[src/rtl/subtract_square_engine.sv]
// SubtractSquare match engine: loads a heap, squares each accepted root, applies it or the largest fitting square.
// Legal move lands 3 edges after acceptance, forced move 3+k_final; move_ready only in WAIT, extra move_valid ignored.
module subtract_square_engine #(
    parameter int                 STATE_W     = 8,
    parameter int                 INPUT_W     = 4,
    parameter int                 NUM_PLAYERS = 2,
    parameter logic [STATE_W-1:0] LFSR_SEED   = 8'hA5,
    localparam int                PW          = (NUM_PLAYERS > 2) ? $clog2(NUM_PLAYERS) : 1
) (
    input  logic               clk,
    input  logic               reset_n,
    input  logic               start,
    input  logic               init_sel,
    input  logic [STATE_W-1:0] init_value,
    input  logic               move_valid,
    output logic               move_ready,
    input  logic [INPUT_W-1:0] player_input,
    output logic [STATE_W-1:0] game_state,
    output logic [PW-1:0]      current_player,
    output logic [STATE_W-1:0] last_move,
    output logic               forced,
    output logic               move_done,
    output logic               game_over,
    output logic [PW-1:0]      winner,
    output logic               busy
);

    typedef enum logic [2:0] {
        S_IDLE, S_INIT, S_WAIT, S_EVAL, S_CHECK, S_FORCE, S_APPLY, S_OVER
    } state_t;

    localparam int SW = 2 * INPUT_W;
    localparam int CW = 2 * INPUT_W + 2;

    function automatic logic [15:0] tap_mask(input int w);
        case (w)
            4:       return 16'h000C;
            5:       return 16'h0014;
            6:       return 16'h0030;
            7:       return 16'h0060;
            8:       return 16'h00B8;
            9:       return 16'h0110;
            10:      return 16'h0240;
            11:      return 16'h0500;
            12:      return 16'h0829;
            13:      return 16'h100D;
            14:      return 16'h2015;
            15:      return 16'h6000;
            16:      return 16'hD008;
            default: return 16'h000C;
        endcase
    endfunction

    localparam logic [15:0] TAPS = tap_mask(STATE_W);

    state_t             state, state_nxt;
    logic [STATE_W-1:0] lfsr;
    logic [INPUT_W-1:0] in_reg, k_reg;
    logic [SW-1:0]      sq_reg;
    logic               force_flag;

    logic [INPUT_W:0]   k_inc;
    logic [CW-1:0]      k_inc_sq, gs_ext;
    logic               legal, fits;
    logic [STATE_W-1:0] init_pick, heap_after;

    assign k_inc      = {1'b0, k_reg} + 1'b1;
    assign k_inc_sq   = CW'(k_inc) * CW'(k_inc);
    assign gs_ext     = CW'(game_state);
    assign legal      = (in_reg != '0) && (CW'(sq_reg) <= gs_ext);
    assign fits       = (k_inc_sq <= gs_ext);
    assign init_pick  = init_sel ? init_value : lfsr;
    assign heap_after = game_state - STATE_W'(sq_reg);

    assign move_ready = (state == S_WAIT);
    assign busy       = !(state == S_IDLE || state == S_WAIT || state == S_OVER);

    // Free-running: the value captured at INIT depends on when start arrives.
    always_ff @(posedge clk) begin
        if (!reset_n) lfsr <= LFSR_SEED;
        else          lfsr <= {lfsr[STATE_W-2:0], ^(lfsr & TAPS[STATE_W-1:0])};
    end

    always_ff @(posedge clk) begin
        if (!reset_n) state <= S_IDLE;
        else          state <= state_nxt;
    end

    always_comb begin
        state_nxt = state;
        case (state)
            S_IDLE:  if (start) state_nxt = S_INIT;
            S_INIT:  state_nxt = S_WAIT;
            S_WAIT:  if (move_valid) state_nxt = S_EVAL;
            S_EVAL:  state_nxt = S_CHECK;
            S_CHECK: state_nxt = legal ? S_APPLY : S_FORCE;
            S_FORCE: if (!fits) state_nxt = S_APPLY;
            S_APPLY: state_nxt = (heap_after == '0) ? S_OVER : S_WAIT;
            S_OVER:  if (start) state_nxt = S_INIT;
            default: state_nxt = S_IDLE;
        endcase
    end

    always_ff @(posedge clk) begin
        if (!reset_n) begin
            game_state     <= '0;
            current_player <= '0;
            last_move      <= '0;
            forced         <= 1'b0;
            move_done      <= 1'b0;
            game_over      <= 1'b0;
            winner         <= '0;
            in_reg         <= '0;
            k_reg          <= '0;
            sq_reg         <= '0;
            force_flag     <= 1'b0;
        end else begin
            move_done <= 1'b0;
            case (state)
                S_INIT: begin
                    game_state     <= (init_pick == '0) ? '1 : init_pick;
                    current_player <= '0;
                    last_move      <= '0;
                    forced         <= 1'b0;
                    game_over      <= 1'b0;
                    winner         <= '0;
                end
                S_WAIT:  if (move_valid) in_reg <= player_input;
                S_EVAL:  sq_reg <= SW'(in_reg) * SW'(in_reg);
                S_CHECK: begin
                    force_flag <= !legal;
                    k_reg      <= INPUT_W'(1);
                end
                S_FORCE: begin
                    if (fits) k_reg  <= k_inc[INPUT_W-1:0];
                    else      sq_reg <= SW'(k_reg) * SW'(k_reg);
                end
                S_APPLY: begin
                    game_state <= heap_after;
                    last_move  <= STATE_W'(sq_reg);
                    forced     <= force_flag;
                    move_done  <= 1'b1;
                    if (heap_after == '0) begin
                        game_over <= 1'b1;
                        winner    <= current_player;
                    end else if (current_player == PW'(NUM_PLAYERS - 1)) begin
                        current_player <= '0;
                    end else begin
                        current_player <= current_player + 1'b1;
                    end
                end
                default: ;
            endcase
        end
    end

endmodule

[config.mk]
export PLATFORM = asap7
export DESIGN_NAME = subtract_square_engine
export DESIGN_NICKNAME = d
export VERILOG_FILES = /design/src/rtl/subtract_square_engine.sv
export SDC_FILE = /design/constraint.sdc
export NUM_CORES = 1
export LEC_CHECK = 0
export BUFFER_PORTS_ARGS = -buffer_cell BUFx2_ASAP7_75t_R
export CAP_MARGIN = 10
export CORE_MARGIN = 0.75
export CORE_UTILIZATION = 45
export CORNER = BC
export CTS_BUF_LIST = BUFx2_ASAP7_75t_R BUFx4_ASAP7_75t_R BUFx8_ASAP7_75t_R
export CTS_CLUSTER_SIZE = 20
export DETAILED_ROUTE_END_ITERATION = 8
export PLACE_DENSITY = 0.68
export SYNTH_ARGS = -nofsm -noshare
export SYNTH_HDL_FRONTEND = slang
export SYNTH_SLANG_ARGS = --single-unit
[constraint.sdc]
# times in ps, capacitances in fF
create_clock -name clk -period 245 [get_ports clk]
set_input_delay 24.5 -clock clk [delete_from_list [all_inputs] [get_ports clk]]
set_output_delay 24.5 -clock clk [all_outputs]
set_load 5 [all_outputs]
[asap7_excerpts/config.mk]
# From asap7/config.mk (excerpt)
# A value set with ?= is a default, which the design's own settings replace.
export DONT_USE_CELLS          = *x1p*_ASAP7* *xp*_ASAP7*
export DONT_USE_CELLS          += SDF* ICG*
export MIN_ROUTING_LAYER       ?= M2
export MIN_CLK_ROUTING_LAYER   ?= M4
export MAX_ROUTING_LAYER       ?= M7
[asap7_excerpts/tech.lef]
# From asap7/lef/asap7_tech_1x_201209.lef (excerpt)
LAYER M1
  TYPE ROUTING ;
  DIRECTION VERTICAL ;
  PITCH 0.036 ;
  WIDTH 0.018 ;
END M1
LAYER M2
  TYPE ROUTING ;
  DIRECTION HORIZONTAL ;
  WIDTH 0.018 ;
  PITCH 0.045 0.036 ;
END M2
LAYER M3
  TYPE ROUTING ;
  DIRECTION VERTICAL ;
  PITCH 0.036 ;
  WIDTH 0.018 ;
END M3
LAYER M4
  TYPE ROUTING ;
  DIRECTION HORIZONTAL ;
  PITCH 0.048 ;
  WIDTH 0.024 ;
END M4
LAYER M5
  TYPE ROUTING ;
  DIRECTION VERTICAL ;
  PITCH 0.048 ;
  WIDTH 0.024 ;
END M5
LAYER M6
  TYPE ROUTING ;
  DIRECTION HORIZONTAL ;
  PITCH 0.064 ;
  WIDTH 0.032 ;
END M6
LAYER M7
  TYPE ROUTING ;
  DIRECTION VERTICAL ;
  PITCH 0.064 ;
  WIDTH 0.032 ;
  TYPE ROUTING ;
  DIRECTION VERTICAL ;
END M7
# From asap7/lef/asap7sc7p5t_28_R_1x_220121a.lef (excerpt)
SITE asap7sc7p5t
  CLASS CORE ;
  SIZE 0.054 BY 0.270 ;
END asap7sc7p5t
[asap7_excerpts/setRC.tcl]
# From asap7/setRC.tcl (excerpt)
# Resistance in kohm and capacitance in fF, per um of wire. Final timing uses extracted values instead.
set_layer_rc -layer M2 -resistance 4.62311E-02 -capacitance 1.84542E-01
set_layer_rc -layer M3 -resistance 3.63251E-02 -capacitance 1.53955E-01
set_layer_rc -layer M4 -resistance 2.03083E-02 -capacitance 1.89434E-01
set_layer_rc -layer M5 -resistance 1.93005E-02 -capacitance 1.71593E-01
set_layer_rc -layer M6 -resistance 1.18619E-02 -capacitance 1.76146E-01
set_layer_rc -layer M7 -resistance 1.25311E-02 -capacitance 1.47030E-01
set_wire_rc -signal -resistance 3.23151E-02 -capacitance 1.73323E-01
set_wire_rc -clock -resistance 5.13971E-02 -capacitance 1.44549E-01
[asap7_excerpts/cells.lib]
/* Parts of the Liberty data used for synthesis and timing (excerpt, values as in the source).
   Cells: for some kinds of gate, the type with the most total area after synthesis of the first
   run. Some cells of the worst setup path after layout of the first run are included. Delay tables
   are given for some arcs of that path. All files have the units and conditions of the first. Other
   cells, attributes and tables are omitted. */
/* asap7/lib/NLDM/asap7sc7p5t_AO_RVT_FF_nldm_211120.lib.gz */
library (asap7sc7p5t_AO_RVT_FF_nldm_211120) {
  delay_model : table_lookup;
  capacitive_load_unit (1,ff);
  leakage_power_unit : "1pW";
  time_unit : "1ps";
  voltage_unit : "1V";
  nom_temperature : 0;
  nom_voltage : 0.77;
  operating_conditions (PVT_0P77V_0C) {
    process : 1;
    temperature : 0;
    voltage : 0.77;
  }
  cell (AO21x1_ASAP7_75t_R) {
    area : 0.08748;
    leakage_power () {
      value : 82.0151;
    }
    pin (Y) {
      direction : output;
      function : "(A1 * A2) + (B)";
    }
    pin (A1) {
      direction : input;
      capacitance : 0.620008;
      rise_capacitance : 0.620008;
      fall_capacitance : 0.611597;
    }
    pin (A2) {
      direction : input;
      capacitance : 0.634173;
      rise_capacitance : 0.634173;
      fall_capacitance : 0.634001;
    }
    pin (B) {
      direction : input;
      capacitance : 0.634463;
      rise_capacitance : 0.626818;
      fall_capacitance : 0.634463;
    }
  }
}
/* asap7/lib/NLDM/asap7sc7p5t_INVBUF_RVT_FF_nldm_220122.lib.gz */
library (asap7sc7p5t_INVBUF_RVT_FF_nldm_211120) {
  lu_table_template (delay_template_7x7_x1) {
    variable_1 : input_net_transition;
    variable_2 : total_output_net_capacitance;
  }
  cell (BUFx6f_ASAP7_75t_R) {
    area : 0.1458;
    pin (Y) {
      direction : output;
      function : "A";
      timing () {
        related_pin : "A";
        timing_sense : positive_unate;
        timing_type : combinational;
        cell_rise (delay_template_7x7_x1) {
          index_1 ("5, 10, 20, 40, 80, 160, 320");
          index_2 ("2.88, 5.76, 11.52, 23.04, 46.08, 92.16, 184.32");
          values ( \
            "11.1796, 12.8783, 15.8158, 21.211, 31.6714, 52.4367, 93.878", \
            "12.7552, 14.4453, 17.3573, 22.7503, 33.1754, 54.0266, 95.4381", \
            "15.2904, 17.0001, 19.9247, 25.3504, 35.7968, 56.5456, 97.9057", \
            "18.7636, 20.5212, 23.5191, 28.9429, 39.4394, 60.216, 101.649", \
            "23.2679, 25.1298, 28.2278, 33.6601, 44.03, 64.9119, 106.453", \
            "28.7549, 30.8306, 34.1025, 39.6278, 50.11, 70.8639, 112.367", \
            "34.8474, 37.2272, 40.9109, 46.8083, 57.3144, 77.7961, 119.399" \
          );
        }
      }
    }
    pin (A) {
      direction : input;
      capacitance : 1.33316;
      rise_capacitance : 1.33316;
      fall_capacitance : 1.32962;
    }
  }
}
/* asap7/lib/NLDM/asap7sc7p5t_OA_RVT_FF_nldm_211120.lib.gz */
library (asap7sc7p5t_OA_RVT_FF_nldm_211120) {
  cell (OA21x2_ASAP7_75t_R) {
    area : 0.10206;
    leakage_power () {
      value : 118.393;
    }
    pin (Y) {
      direction : output;
      function : "(A1 * B) + (A2 * B)";
    }
    pin (A1) {
      direction : input;
      capacitance : 0.618357;
      rise_capacitance : 0.61012;
      fall_capacitance : 0.618357;
    }
    pin (A2) {
      direction : input;
      capacitance : 0.64849;
      rise_capacitance : 0.64849;
      fall_capacitance : 0.648421;
    }
    pin (B) {
      direction : input;
      capacitance : 0.636321;
      rise_capacitance : 0.636321;
      fall_capacitance : 0.629252;
    }
  }
}
/* asap7/lib/NLDM/asap7sc7p5t_SIMPLE_RVT_FF_nldm_211120.lib.gz */
library (asap7sc7p5t_SIMPLE_RVT_FF_nldm_250407) {
  lu_table_template (delay_template_7x7) {
    variable_1 : input_net_transition;
    variable_2 : total_output_net_capacitance;
  }
  cell (AND5x1_ASAP7_75t_R) {
    area : 0.11664;
    pin (Y) {
      direction : output;
      function : "(A * B * C * D * E)";
      timing () {
        related_pin : "A";
        timing_sense : positive_unate;
        timing_type : combinational;
        cell_rise (delay_template_7x7) {
          index_1 ("5, 10, 20, 40, 80, 160, 320");
          index_2 ("5.76, 11.52, 23.04, 46.08, 92.16, 184.32, 368.64");
          values ( \
            "38.6892, 54.6222, 85.0969, 145.534, 266.199, 507.501, 990.003", \
            "39.8409, 55.7626, 86.2516, 146.653, 267.352, 508.596, 991.169", \
            "42.3615, 58.2987, 88.7789, 149.186, 269.886, 511.133, 993.703", \
            "46.6316, 62.6199, 93.1174, 153.531, 274.185, 515.468, 998.032", \
            "52.1097, 68.4059, 99.1352, 159.585, 280.261, 521.558, 1004", \
            "59.9927, 76.1255, 107.009, 167.914, 288.579, 529.832, 1012.34", \
            "71.4685, 87.565, 118.273, 179.105, 300.341, 541.629, 1024.17" \
          );
        }
      }
    }
    pin (A) {
      direction : input;
      capacitance : 0.565781;
      rise_capacitance : 0.563914;
      fall_capacitance : 0.565781;
    }
    pin (B) {
      direction : input;
      capacitance : 0.521039;
      rise_capacitance : 0.521039;
      fall_capacitance : 0.510908;
    }
    pin (C) {
      direction : input;
      capacitance : 0.519626;
      rise_capacitance : 0.519626;
      fall_capacitance : 0.508592;
    }
    pin (D) {
      direction : input;
      capacitance : 0.519304;
      rise_capacitance : 0.519304;
      fall_capacitance : 0.507665;
    }
    pin (E) {
      direction : input;
      capacitance : 0.560405;
      rise_capacitance : 0.560405;
      fall_capacitance : 0.547897;
    }
  }
  cell (OR4x2_ASAP7_75t_R) {
    area : 0.11664;
    pin (Y) {
      direction : output;
      function : "(A) + (B) + (C) + (D)";
      timing () {
        related_pin : "A";
        timing_sense : positive_unate;
        timing_type : combinational;
        cell_fall (delay_template_7x7) {
          index_1 ("5, 10, 20, 40, 80, 160, 320");
          index_2 ("1.44, 2.88, 5.76, 11.52, 23.04, 46.08, 92.16");
          values ( \
            "27.9119, 31.1941, 36.4404, 45.0127, 59.8455, 87.334, 141.021", \
            "28.9466, 32.2239, 37.4677, 46.0599, 60.8753, 88.3536, 142.063", \
            "31.5545, 34.8224, 40.0703, 48.6542, 63.4762, 90.974, 144.673", \
            "37.1811, 40.4556, 45.665, 54.2559, 69.1126, 96.5948, 150.291", \
            "45.9979, 49.3401, 54.6352, 63.3856, 78.4362, 106.023, 159.702", \
            "59.3138, 62.7514, 68.1628, 76.8966, 91.9542, 119.732, 173.719", \
            "79.8434, 83.5457, 89.3752, 98.5096, 113.679, 141.357, 195.274" \
          );
        }
      }
    }
    pin (A) {
      direction : input;
      capacitance : 0.656953;
      rise_capacitance : 0.656953;
      fall_capacitance : 0.655805;
    }
    pin (B) {
      direction : input;
      capacitance : 0.61397;
      rise_capacitance : 0.602273;
      fall_capacitance : 0.61397;
    }
    pin (C) {
      direction : input;
      capacitance : 0.611683;
      rise_capacitance : 0.599487;
      fall_capacitance : 0.611683;
    }
    pin (D) {
      direction : input;
      capacitance : 0.629715;
      rise_capacitance : 0.616013;
      fall_capacitance : 0.629715;
    }
  }
  cell (XNOR2x2_ASAP7_75t_R) {
    area : 0.16038;
    cell_leakage_power : 154.365;
    leakage_power () {
      value : 154.365;
    }
    pin (Y) {
      direction : output;
      function : "(A * B) + (!A * !B)";
    }
    pin (A) {
      direction : input;
      capacitance : 1.08224;
      rise_capacitance : 1.07583;
      fall_capacitance : 1.08224;
    }
    pin (B) {
      direction : input;
      capacitance : 1.01434;
      rise_capacitance : 1.01434;
      fall_capacitance : 0.918217;
    }
  }
}
/* asap7/lib/NLDM/asap7sc7p5t_SEQ_RVT_FF_nldm_220123.lib */
library (asap7sc7p5t_SEQ_RVT_FF_nldm_220123) {
  cell (DFFHQNx1_ASAP7_75t_R) {
    area : 0.2916;
    leakage_power () {
      value : 150.698;
    }
    pin (QN) {
      direction : output;
      function : "IQN";
    }
    pin (CLK) {
      direction : input;
      capacitance : 0.52201;
      rise_capacitance : 0.517449;
      fall_capacitance : 0.52201;
    }
    pin (D) {
      direction : input;
      capacitance : 0.62135;
      rise_capacitance : 0.62135;
      fall_capacitance : 0.619256;
    }
    ff (IQN,IQNN) {
      clocked_on : "CLK";
      next_state : "!D";
    }
  }
}
### The excerpt's cells in the synthesized netlist of the first run

Instances and area
* DFFHQNx1: count 47, area 13.705 sq um
* AO21x1: count 29, area 2.537 sq um
* OA21x2: count 24, area 2.449 sq um
* XNOR2x2: count 15, area 2.406 sq um
* AND5x1: count 4, area 0.467 sq um
* BUFx6f: count 2, area 0.292 sq um
* OR4x2: count 1, area 0.117 sq um
* types not in the excerpt (34): count 286, area 27.425 sq um
* all cells: count 408, area 49.397 sq um

### Worst setup path after layout of the first run, arc by arc

Extracted parasitics: loads include the wires, and delays are computed at the effective capacitance, not at the whole load.

* kind: register to register
* clock arrival at the launching flip-flop: 42.9 ps

Arcs
* DFFHQNx1: pins CLK to QN, transitions rise to rise, wire delay to the input 0.0 ps, input transition 34.9 ps, fanout 4, load capacitance 4.09 fF, arc delay 53.1 ps, arrival at the output 96.0 ps
* BUFx6f: pins A to Y, transitions rise to rise, wire delay to the input 0.4 ps, input transition 33.7 ps, fanout 7, load capacitance 5.71 fF, arc delay 19.2 ps, arrival at the output 115.7 ps
* AOI211x1: pins A1 to Y, transitions rise to fall, wire delay to the input 0.3 ps, input transition 10.0 ps, fanout 1, load capacitance 0.60 fF, arc delay 11.6 ps, arrival at the output 127.6 ps
* OR2x2: pins A to Y, transitions fall to fall, wire delay to the input 0.0 ps, input transition 20.9 ps, fanout 1, load capacitance 0.61 fF, arc delay 18.8 ps, arrival at the output 146.4 ps
* AO32x1: pins B1 to Y, transitions fall to fall, wire delay to the input 0.1 ps, input transition 6.1 ps, fanout 2, load capacitance 1.79 fF, arc delay 24.1 ps, arrival at the output 170.5 ps
* OA221x2: pins A2 to Y, transitions fall to fall, wire delay to the input 0.1 ps, input transition 14.1 ps, fanout 2, load capacitance 1.50 fF, arc delay 29.2 ps, arrival at the output 199.9 ps
* OR4x2: pins A to Y, transitions fall to fall, wire delay to the input 0.1 ps, input transition 10.1 ps, fanout 3, load capacitance 4.77 fF, arc delay 35.3 ps, arrival at the output 235.2 ps
* NAND2x2: pins B to Y, transitions fall to rise, wire delay to the input 0.8 ps, input transition 22.5 ps, fanout 7, load capacitance 5.46 fF, arc delay 17.4 ps, arrival at the output 253.4 ps
* AND5x1: pins A to Y, transitions rise to rise, wire delay to the input 0.4 ps, input transition 25.6 ps, fanout 1, load capacitance 1.01 fF, arc delay 30.4 ps, arrival at the output 284.2 ps
* OA31x2: pins A2 to Y, transitions rise to rise, wire delay to the input 0.0 ps, input transition 14.0 ps, fanout 1, load capacitance 0.65 fF, arc delay 20.4 ps, arrival at the output 304.6 ps

* arrival: 304.7 ps
* data required time: 282.5 ps
* path slack: -22.2 ps

==> implementation parameters, run 1 <==
Parameter                              Value

Synth
  Mapped Avg Cell Area    0.121 um^2
  Leading cell types by total area after synthesis    DFFHQNx1_ASAP7_75t_R 28%, AO21x1_ASAP7_75t_R 5.1%, OA21x2_ASAP7_75t_R 5.0%
  Post-Synthesis Cells    408
  Total of warnings raised by yosys    1
  Post-synthesis compound-gate area fraction    28.9%
  Cell area after synthesis    49.4 um^2
  Share of synthesized flip-flops with an asynchronous set or reset    0%
  Most used flip-flop cell after synthesis    DFFHQNx1_ASAP7_75t_R
  Post-synthesis share of cell area spent on xor and xnor gates    7.47%
  Register area share after synthesis    27.7%
  Count of unique library cells instantiated by Yosys    41
  Total of flip-flops plus latches after synthesis    47
  Top-area cell type share of the netlist area    27.7%
  Synth area leader    DFFHQNx1_ASAP7_75t_R
  Area share of fa/ha/maj cells after synthesis    2.01%
  Synthesized Nets    426
  Dominant combinational cell family by area after synthesis    compound AO/OA/AOI/OAI gates
  Area share of and/or/nand/nor cells after synthesis    24.9%

Clock tree
  Root cell of the clock tree    BUFx2_ASAP7_75t_R
  Worst skew pair latency    44 ps
  Clock tree from TritonCTS    done
  Clock transition time at the flip-flop clock pins of the worst setup and hold paths    36 ps
  Number of buffers added by the clock tree synthesis step    5
  H-tree depth reported by CTS    2
  Number of sinks on the clock net    47
  Number of buffers on the longest clock path    2

Pwr
  Total leakage power    0.0423 uW
  Peak VDD IR    0.00977 V
  Overall power of the completed layout    2010 uW
  Power density over cell area    34100 mW/mm^2

Cells and area
  Multi-input gate area in the final layout    31.2 um^2
  Signed area change from the synthesized netlist to the final layout    19.4%
  Storage element area    13.7 um^2
  Registers with the highest flip-flop counts    game_state: 8 flops, lfsr: 8 flops
  Count of nets after finishing    507
  Fill cell total of the finished layout    618
  # diodes    0
  Final cell count without fillers    566
  Share of final-layout standard cells stronger than drive strength 1    46.7%

STA
  Final hold slack    7.13 ps
  # setup viols final    14
  Post-Route Setup TNS    -214 ps
  Peak Freq    3740 MHz
  Final period util    109%
  Unrepaired setup endpoints after global routing    yes
  Final worst-path setup slack    -22.2 ps
  Worst clock skew on the final layout    4.45 ps
  Slew at the pin closest to its max-slew limit    112 ps
  Final critical-path required period    267 ps
  Number of hold violations in the final report    0
  Worst rel slew slack    65.0%
  Final slew viol count    0

Global route
  Largest net degree at the start of global routing    40
  Global-route wire length before repair    1.76 mm
  Overall overflow remaining after global route    0
  Global Route Usage Sum    9.22%
  Via count of the first global-routing pass    3671

Setup path
  Maximum fanout along the worst path    7
  FF-to-FF setup slack    -22 ps
  Class of the most critical setup path    reg2reg
  Arrival @ worst endpoint    305 ps
  Critical register-to-register path endpoint    k_reg[3]$_SDFFE_PN0P_
  Startpoint kind of the worst setup timing path    register
  Register-to-Register Path Depth    9
  Worst EP required    283 ps
  Startpoint of the worst register-to-register path    k_reg[1]$_SDFFE_PN0P_
  Endpoint kind of the worst setup timing path    register

Floorplan
  Floorplan die height    12.0 um
  Starting density of the core    46.2%
  Core area    107 um^2
  Site Rows    38
  I/O pin total    40
  Total die area    143 um^2
  Die extent in x    12.0 um

Status
  Violations in the final reports    setup timing
  Result of the run    finished, violations left

Placement
  Number of buffer cells added on primary ports    38
  Placed Cells incl. Taps    549
  Final RePlAce weighted congestion    0.609
  HPWL Detailed    872 um

Route
  Vias per std cell    7.04
  Uppermost metal layer occupied by signal nets    M5
  Number of antenna-violating nets in the routed design    0
  Length of routed wiring on M2    441 um
  Routed wire length per instance    1.95 um
  Detailed-routed wire length on M4    88 um
  Via count    3984
  Count of TritonRoute iterations in the first routing pass    4
  Initial DRC count    112
  Total length of routed wires    1.11 mm
  # DRC    0
  Detail Route M3 WL    554 um

Worst hold path
  Hold Path Stages    3
  Worst min-delay path class    in2reg
  Startpoint of the most critical hold path    init_value[2]
  Sink of the worst hold path    game_state[2]$_SDFFE_PN0P_

Job
  Maximum capacitance violations    0
layout make-up:
class	count	share of cell area (%)
multi-input cells	283	53.0
inverters	48	3.71
clock inverters	3	0.816
well taps	76	3.76
tie cells	1	0.0742
clock buffers	5	0.618
flip-flops and latches	47	23.3
repair buffers	103	14.7
critical path, stage by stage (launching register included):
cell and delay (ps):
DFFHQNx1_ASAP7_75t_R 53, BUFx6f_ASAP7_75t_R 19, AOI211x1_ASAP7_75t_R 12, OR2x2_ASAP7_75t_R 19, AO32x1_ASAP7_75t_R 24, OA221x2_ASAP7_75t_R 29
OR4x2_ASAP7_75t_R 35, NAND2x2_ASAP7_75t_R 17, AND5x1_ASAP7_75t_R 30, OA31x2_ASAP7_75t_R 20
cells in the final DEF, fill, tap and decap left out, types with 8 or more instances in the layout:
master	instances
AND2x2_ASAP7_75t_R	16
AND3x1_ASAP7_75t_R	19
AND4x1_ASAP7_75t_R	8
AO21x1_ASAP7_75t_R	28
AO32x1_ASAP7_75t_R	11
BUFx2_ASAP7_75t_R	47
BUFx3_ASAP7_75t_R	56
DFFHQNx1_ASAP7_75t_R	45
INVx1_ASAP7_75t_R	43
NAND2x1_ASAP7_75t_R	20
NOR2x1_ASAP7_75t_R	26
OA211x2_ASAP7_75t_R	19
OA21x2_ASAP7_75t_R	24
OR2x2_ASAP7_75t_R	8
OR3x1_ASAP7_75t_R	25
XNOR2x2_ASAP7_75t_R	15
XOR2x2_ASAP7_75t_R	8
worst max path at each step:
stage | start | to | slack [ps] | depth (start not counted)
2_1_floorplan | k_reg[1]$_SDFFE_PN0P_ | k_reg[3]$_SDFFE_PN0P_ | -14 | 9
3_3_place_gp | k_reg[1]$_SDFFE_PN0P_ | k_reg[3]$_SDFFE_PN0P_ | -21 | 9
3_5_place_dp | k_reg[1]$_SDFFE_PN0P_ | k_reg[3]$_SDFFE_PN0P_ | -22 | 9
5_1_grt | k_reg[1]$_SDFFE_PN0P_ | k_reg[3]$_SDFFE_PN0P_ | -25 | 9
6_report | k_reg[1]$_SDFFE_PN0P_ | k_reg[3]$_SDFFE_PN0P_ | -22 | 9
4_1_cts | k_reg[1]$_SDFFE_PN0P_ | k_reg[3]$_SDFFE_PN0P_ | -20 | 9
kinds of logic after synthesis:
| logic type | count (synthesis) |
|---|---|
| AOI/OAI and AO/OA | 119 |
| adders and majority gates | 7 |
| DFF | 47 |
| buffers and inverters | 77 |
| xor gates and xnor gates | 23 |
| and+or+nand+nor | 134 |
| other | 1 |
power by group:
group | leakage, uW | internal, uW | switching [uW]
logic | 0.0342 | 722 | 654
registers | 0.00768 | 402 | 85.7
clock network | 0.000426 | 38.1 | 110
total | 0.0423 | 1160 | 850
repair_timing:
item,4_1_cts,5_1_grt
setup buffers,2,3
pin swaps,8,6
endpoints found under the setup margin,14,15
endpoints found under the hold margin,4,0
hold buffers,4,0
gates resized for setup,1,0
cell usage after synthesis, types with 6 or more instances:
cell / instances
XNOR2x2_ASAP7_75t_R: 15
BUFx2_ASAP7_75t_R: 25
INVx1_ASAP7_75t_R: 46
AO21x1_ASAP7_75t_R: 29
NAND2x1_ASAP7_75t_R: 20
AOI211x1_ASAP7_75t_R: 7
XOR2x2_ASAP7_75t_R: 8
MAJx2_ASAP7_75t_R: 6
OR3x1_ASAP7_75t_R: 25
OR2x2_ASAP7_75t_R: 8
OA21x2_ASAP7_75t_R: 24
AO221x1_ASAP7_75t_R: 6
NOR2x1_ASAP7_75t_R: 26
AND4x1_ASAP7_75t_R: 8
OA211x2_ASAP7_75t_R: 19
AND2x2_ASAP7_75t_R: 16
DFFHQNx1_ASAP7_75t_R: 47
AND3x1_ASAP7_75t_R: 19
AO32x1_ASAP7_75t_R: 11
metal layers:
layer | track usage, % | vias to the layer above
M2 | 22.0 | 2147
M5 | 1.69 | 0
M7 | 0 | -
M1 | - | 1597
M6 | 0 | 0
M4 | 1.85 | 33
M3 | 19.0 | 207
through the flow:
stage | util, % | setup slack, ps | area, um^2
after floorplan | - | -13.8 | 49.6
after global placement | 53.7 | -20.9 | 57.4
after detailed placement | 53.7 | -22.1 | 57.4
after CTS | 54.9 | -20.1 | 58.7
after global routing | 55.1 | -25.4 | 59.0
final | 55.1 | -22.2 | 59.0
Note: power is estimated with default switching activity, not from simulation.
==> run 2, diff against run 1 <==
--- a/config.mk
+++ b/config.mk
@@ -7,7 +7,7 @@
 export LEC_CHECK = 0
 export BUFFER_PORTS_ARGS = -buffer_cell BUFx2_ASAP7_75t_R
 export CAP_MARGIN = 10
-export CORE_MARGIN = 0.75
+export CORE_MARGIN = 1
 export CORE_UTILIZATION = 45
 export CORNER = BC
 export CTS_BUF_LIST = BUFx2_ASAP7_75t_R BUFx4_ASAP7_75t_R BUFx8_ASAP7_75t_R
==> implementation parameters, run 2 (synthesis results as in run 1) <==
Parameter                              Value

Clock tree
  Number of buffers added by the clock tree synthesis step    5
  Number of sinks on the clock net    47
  H-tree depth reported by CTS    2
  Clock transition time at the flip-flop clock pins of the worst setup and hold paths    37 ps
  Clock tree from TritonCTS    done
  Worst skew pair latency    46 ps
  Root cell of the clock tree    BUFx2_ASAP7_75t_R
  Number of buffers on the longest clock path    2

Floorplan
  Total die area    156 um^2
  Floorplan die height    12.5 um
  Die extent in x    12.5 um
  Starting density of the core    46.2%
  Site Rows    38
  I/O pin total    40
  Core area    107 um^2

Setup path
  Startpoint kind of the worst setup timing path    register
  Register-to-Register Path Depth    10
  Endpoint kind of the worst setup timing path    register
  Arrival @ worst endpoint    300 ps
  Worst EP required    277 ps
  Class of the most critical setup path    reg2reg
  Maximum fanout along the worst path    10

Global route
  Largest net degree at the start of global routing    40
  Via count of the first global-routing pass    3659
  Global-route wire length before repair    1.77 mm
  Global Route Usage Sum    8.96%
  Overall overflow remaining after global route    0

STA
  Slew at the pin closest to its max-slew limit    104 ps
  # setup viols final    15
  Final slew viol count    0
  Unrepaired setup endpoints after global routing    yes
  Post-Route Setup TNS    -239 ps
  Final worst-path setup slack    -23.0 ps
  Number of hold violations in the final report    0
  Peak Freq    3730 MHz
  Final period util    109%
  Worst rel slew slack    67.4%
  Worst clock skew on the final layout    5.47 ps
  Final critical-path required period    268 ps

Cells and area
  Registers with the highest flip-flop counts    game_state: 8 flops, lfsr: 8 flops
  Post-route cell area    58.4 um^2
  # diodes    0
  Signed area change from the synthesized netlist to the final layout    18.2%
  Count of nets after finishing    500
  Commonest cells after routing, fill and taps aside    50 x BUFx3_ASAP7_75t_R, 47 x BUFx2_ASAP7_75t_R, 44 x DFFHQNx1_ASAP7_75t_R, 43 x INVx1_ASAP7_75t_R, 28 x AO21x1_ASAP7_75t_R
  Most common library cell in the layout ignoring fill and taps    BUFx3_ASAP7_75t_R
  Final cell count without fillers    559
  Share of final-layout standard cells stronger than drive strength 1    46.2%
  Fill cell total of the finished layout    575

Job
  Maximum capacitance violations    0

Route
  Via count    4008
  Number of antenna-violating nets in the routed design    0
  Count of TritonRoute iterations in the first routing pass    4
  # DRC    0
  Total length of routed wires    1.11 mm
  Routed wire length per instance    1.98 um
  Vias per std cell    7.17
  Initial DRC count    116

Pwr
  Power density over cell area    34300 mW/mm^2
  Total leakage power    0.0414 uW
  Peak VDD IR    0.00912 V

Worst hold path
  Hold Path Stages    3
  Worst min-delay path class    in2reg

Placement
  Cell Area, Placed    57.0 um^2
  HPWL Detailed    878 um
  Placed Cells incl. Taps    545
  Final RePlAce weighted congestion    0.596
  Worst Setup Slack post-DPL    -21.8 ps
  Number of buffer cells added on primary ports    38

Status
  Result of the run    finished, violations left
  Violations in the final reports    setup timing
run 2: where the power goes:
part           total, uW  leakage (uW)  internal [uW]  switching [uW]
Sequential           486       0.00773            402            84.1
Clock                155      0.000496           41.1             114
Combinational       1360        0.0331            710             653
Total               2000        0.0414           1150             851
run 2: per-layer routing:
metal  GRT usage, %  wire [um]  up-vias
M1                -          -     1583
M2             20.7        425     2155
M3             18.6        563      238
M4             2.07         93       32
M5             2.06         25        0
M6                0          0        0
M7                0          0        -
run 2: cell type report:
type / instances / area, um^2 / area share (%)
Inverter: 48 / 2.19 / 3.75
Clock buffer: 5 / 0.365 / 0.624
Tap cell: 76 / 2.22 / 3.80
Sequential cell: 47 / 13.7 / 23.6
Multi-Input combinational cell: 283 / 31.2 / 53.5
Tie cell: 1 / 0.0437 / 0.0749
Clock inverter: 3 / 0.554 / 0.949
Timing Repair Buffer: 96 / 8.02 / 13.7
run 2: what timing repair did:
item,in CTS,in global routing
gates cloned,0,0
endpoints found under the setup margin,15,15
setup buffers,1,1
endpoints found under the hold margin,4,0
pin swaps,0,1
hold buffers,4,0
resized for setup,0,2
run 2: through the flow:
step | hold slack, ps | util (%) | total power [uW]
6_report | 7.41 | 54.6 | 2000
5_1_grt | 4.79 | 54.6 | 2070
4_1_cts | 5.72 | 54.5 | 2000
3_5_place_dp | 38.8 | 53.3 | 1850
3_3_place_gp | 38.4 | 53.3 | 1840
2_1_floorplan | 33.0 | - | 1580
run 2: final timing paths:
check	from	to	slack (ps)
worst max-delay path	k_reg[1]$_SDFFE_PN0P_	sq_reg[6]$_SDFFE_PN0P_	-23
worst min-delay path	init_value[2]	game_state[2]$_SDFFE_PN0P_	7
worst max register to register	k_reg[1]$_SDFFE_PN0P_	sq_reg[6]$_SDFFE_PN0P_	-23
worst min register to register	lfsr[1]$_SDFF_PN0_	lfsr[2]$_SDFF_PN1_	40
run 2: critical path, cell delays in order (launching register included):
cell,delay [ps]
DFFHQNx1_ASAP7_75t_R,51
BUFx3_ASAP7_75t_R,24
XNOR2x2_ASAP7_75t_R,29
OA21x2_ASAP7_75t_R,17
OA21x2_ASAP7_75t_R,17
OA221x2_ASAP7_75t_R,19
BUFx3_ASAP7_75t_R,14
AOI22x1_ASAP7_75t_R,19
AND4x2_ASAP7_75t_R,35
OAI21x1_ASAP7_75t_R,16
AOI211x1_ASAP7_75t_R,13
==> run 3, diff against run 2 <==
--- a/config.mk
+++ b/config.mk
@@ -14,6 +14,7 @@
 export CTS_CLUSTER_SIZE = 20
 export DETAILED_ROUTE_END_ITERATION = 8
 export PLACE_DENSITY = 0.68
+export RECOVER_POWER = 50
 export SYNTH_ARGS = -nofsm -noshare
 export SYNTH_HDL_FRONTEND = slang
 export SYNTH_SLANG_ARGS = --single-unit
==> implementation parameters, run 3 (synthesis results as in run 1) <==
Parameter                              Value

STA
  Final critical-path required period    268 ps
  Unrepaired setup endpoints after global routing    yes
  Worst clock skew on the final layout    5.37 ps
  Final hold slack    7.41 ps
  Worst rel slew slack    67.3%
  Peak Freq    3720 MHz
  # setup viols final    15
  Final worst-path setup slack    -23.5 ps
  Slew at the pin closest to its max-slew limit    105 ps
  Final period util    110%
  Final slew viol count    0
  Number of hold violations in the final report    0

Cells and area
  Most common library cell in the layout ignoring fill and taps    BUFx2_ASAP7_75t_R
  Fill cell total of the finished layout    580
  Signed area change from the synthesized netlist to the final layout    18.0%
  Post-route cell area    58.3 um^2
  Commonest cells after routing, fill and taps aside    50 x BUFx2_ASAP7_75t_R, 47 x BUFx3_ASAP7_75t_R, 45 x INVx1_ASAP7_75t_R, 44 x DFFHQNx1_ASAP7_75t_R, 28 x AO21x1_ASAP7_75t_R
  Core occupancy in the finished layout    54.5%
  Registers with the highest flip-flop counts    game_state: 8 flops, lfsr: 8 flops
  # diodes    0
  Count of nets after finishing    500
  Share of final-layout standard cells stronger than drive strength 1    45.8%

Clock tree
  Clock tree from TritonCTS    done
  Root cell of the clock tree    BUFx2_ASAP7_75t_R
  Clock transition time at the flip-flop clock pins of the worst setup and hold paths    37 ps
  H-tree depth reported by CTS    2
  Number of buffers on the longest clock path    2
  Worst skew pair latency    46 ps
  Number of sinks on the clock net    47
  Number of buffers added by the clock tree synthesis step    5

Setup path
  Startpoint of the worst register-to-register path    k_reg[1]$_SDFFE_PN0P_
  FF-to-FF setup slack    -23 ps
  Arrival @ worst endpoint    300 ps
  Startpoint kind of the worst setup timing path    register
  Maximum fanout along the worst path    10
  Register-to-Register Path Depth    10
  Critical register-to-register path endpoint    sq_reg[6]$_SDFFE_PN0P_
  Endpoint kind of the worst setup timing path    register
  Worst EP required    277 ps
  Class of the most critical setup path    reg2reg

Floorplan
  Core area    107 um^2
  Site Rows    38
  Die extent in x    12.5 um
  Floorplan die height    12.5 um
  I/O pin total    40
  Starting density of the core    46.2%
  Total die area    156 um^2

Route
  Number of antenna-violating nets in the routed design    0
  Detailed-routed wire length on M4    92 um
  Routed wire length per instance    1.99 um
  Total length of routed wires    1.11 mm
  Length of routed wiring on M2    427 um
  Detail Route M3 WL    564 um
  Count of TritonRoute iterations in the first routing pass    4
  Initial DRC count    125
  Via count    4021
  Vias per std cell    7.19
  # DRC    0

Global route
  Largest net degree at the start of global routing    40
  Via count of the first global-routing pass    3659
  Global Route Usage Sum    8.96%
  Overall overflow remaining after global route    0
  Global-route wire length before repair    1.77 mm

Job
  Maximum capacitance violations    0

Pwr
  Peak VDD IR    0.00911 V
  Overall power of the completed layout    2000 uW
  Power density over cell area    34300 mW/mm^2
  Total leakage power    0.0412 uW

Placement
  Cell Area, Placed    57.0 um^2
  Number of buffer cells added on primary ports    38
  Final RePlAce weighted congestion    0.596
  HPWL Detailed    878 um
  Worst Setup Slack post-DPL    -21.8 ps

Worst hold path
  Startpoint of the most critical hold path    init_value[2]
  Hold Path Stages    3
  Sink of the worst hold path    game_state[2]$_SDFFE_PN0P_
  Worst min-delay path class    in2reg

Status
  Violations in the final reports    setup timing
  Result of the run    finished, violations left
## run 3: cell count changes in the layout (fill, tap and decap cells not counted)
cell and change:
INVx3_ASAP7_75t_R -1, BUFx2_ASAP7_75t_R +3, BUFx3_ASAP7_75t_R -3, INVx1_ASAP7_75t_R +2, INVx2_ASAP7_75t_R -1
## run 3: worst max-delay path, cell delays in order (launching register included)
cell and delay, ps:
DFFHQNx1_ASAP7_75t_R 51, BUFx3_ASAP7_75t_R 24, XNOR2x2_ASAP7_75t_R 29, OA21x2_ASAP7_75t_R 17
OA21x2_ASAP7_75t_R 17, OA221x2_ASAP7_75t_R 19, BUFx3_ASAP7_75t_R 14, AOI22x1_ASAP7_75t_R 19
AND4x2_ASAP7_75t_R 35, OAI21x1_ASAP7_75t_R 16, AOI211x1_ASAP7_75t_R 13
## run 3: layout make-up
class / instances / area, um^2 / area share (%)
inverter: 48 / 2.14 / 3.68
tap: 76 / 2.22 / 3.80
timing repair buffer: 96 / 7.98 / 13.7
clock buffer: 5 / 0.365 / 0.625
multi-input combinational: 283 / 31.2 / 53.6
clock inverter: 3 / 0.554 / 0.950
tie: 1 / 0.0437 / 0.0750
sequential: 47 / 13.7 / 23.6
## run 3: worst max-delay path by stage
| stage | slack [ps] | end | startpoint | cells after the start |
|---|---|---|---|---|
| 2_1_floorplan | -14 | k_reg[3]$_SDFFE_PN0P_ | k_reg[1]$_SDFFE_PN0P_ | 9 |
| 3_3_place_gp | -18 | k_reg[3]$_SDFFE_PN0P_ | k_reg[3]$_SDFFE_PN0P_ | 9 |
| 3_5_place_dp | -22 | k_reg[3]$_SDFFE_PN0P_ | k_reg[1]$_SDFFE_PN0P_ | 9 |
| 4_1_cts | -21 | k_reg[3]$_SDFFE_PN0P_ | k_reg[1]$_SDFFE_PN0P_ | 9 |
| 5_1_grt | -30 | k_reg[3]$_SDFFE_PN0P_ | k_reg[1]$_SDFFE_PN0P_ | 9 |
| 6_report | -23 | sq_reg[6]$_SDFFE_PN0P_ | k_reg[1]$_SDFFE_PN0P_ | 10 |
## run 3: stage by stage
stage / instances / setup TNS, ps
floorplan: 408 / -50.4
global placement: 545 / -154
detailed placement: 545 / -191
CTS: 558 / -210
global route: 559 / -339
finish: 559 / -242
## run 3: routing by layer
| layer | part of all wire, % | global-route usage, % |
|---|---|---|
| M7 | 0 | 0 |
| M6 | 0 | 0 |
| M5 | 2.3 | 2.06 |
| M4 | 8.3 | 2.07 |
| M3 | 51 | 18.6 |
| M2 | 38 | 20.7 |
## run 3: report_power, final
| part | internal, uW | switching, uW | total, uW |
|---|---|---|---|
| clock network | 41.1 | 114 | 155 |
| registers | 403 | 82.2 | 485 |
| logic | 708 | 653 | 1360 |
## run 3: repair_timing
item                                    4_1_cts  5_1_grt
hold endpoints to repair                      4        0
hold buffers                                  4        0
resized for setup                             0        2
endpoints found under the setup margin       15       15
pin swaps                                     0        1
setup buffers                                 1        1
gates cloned                                  0        0
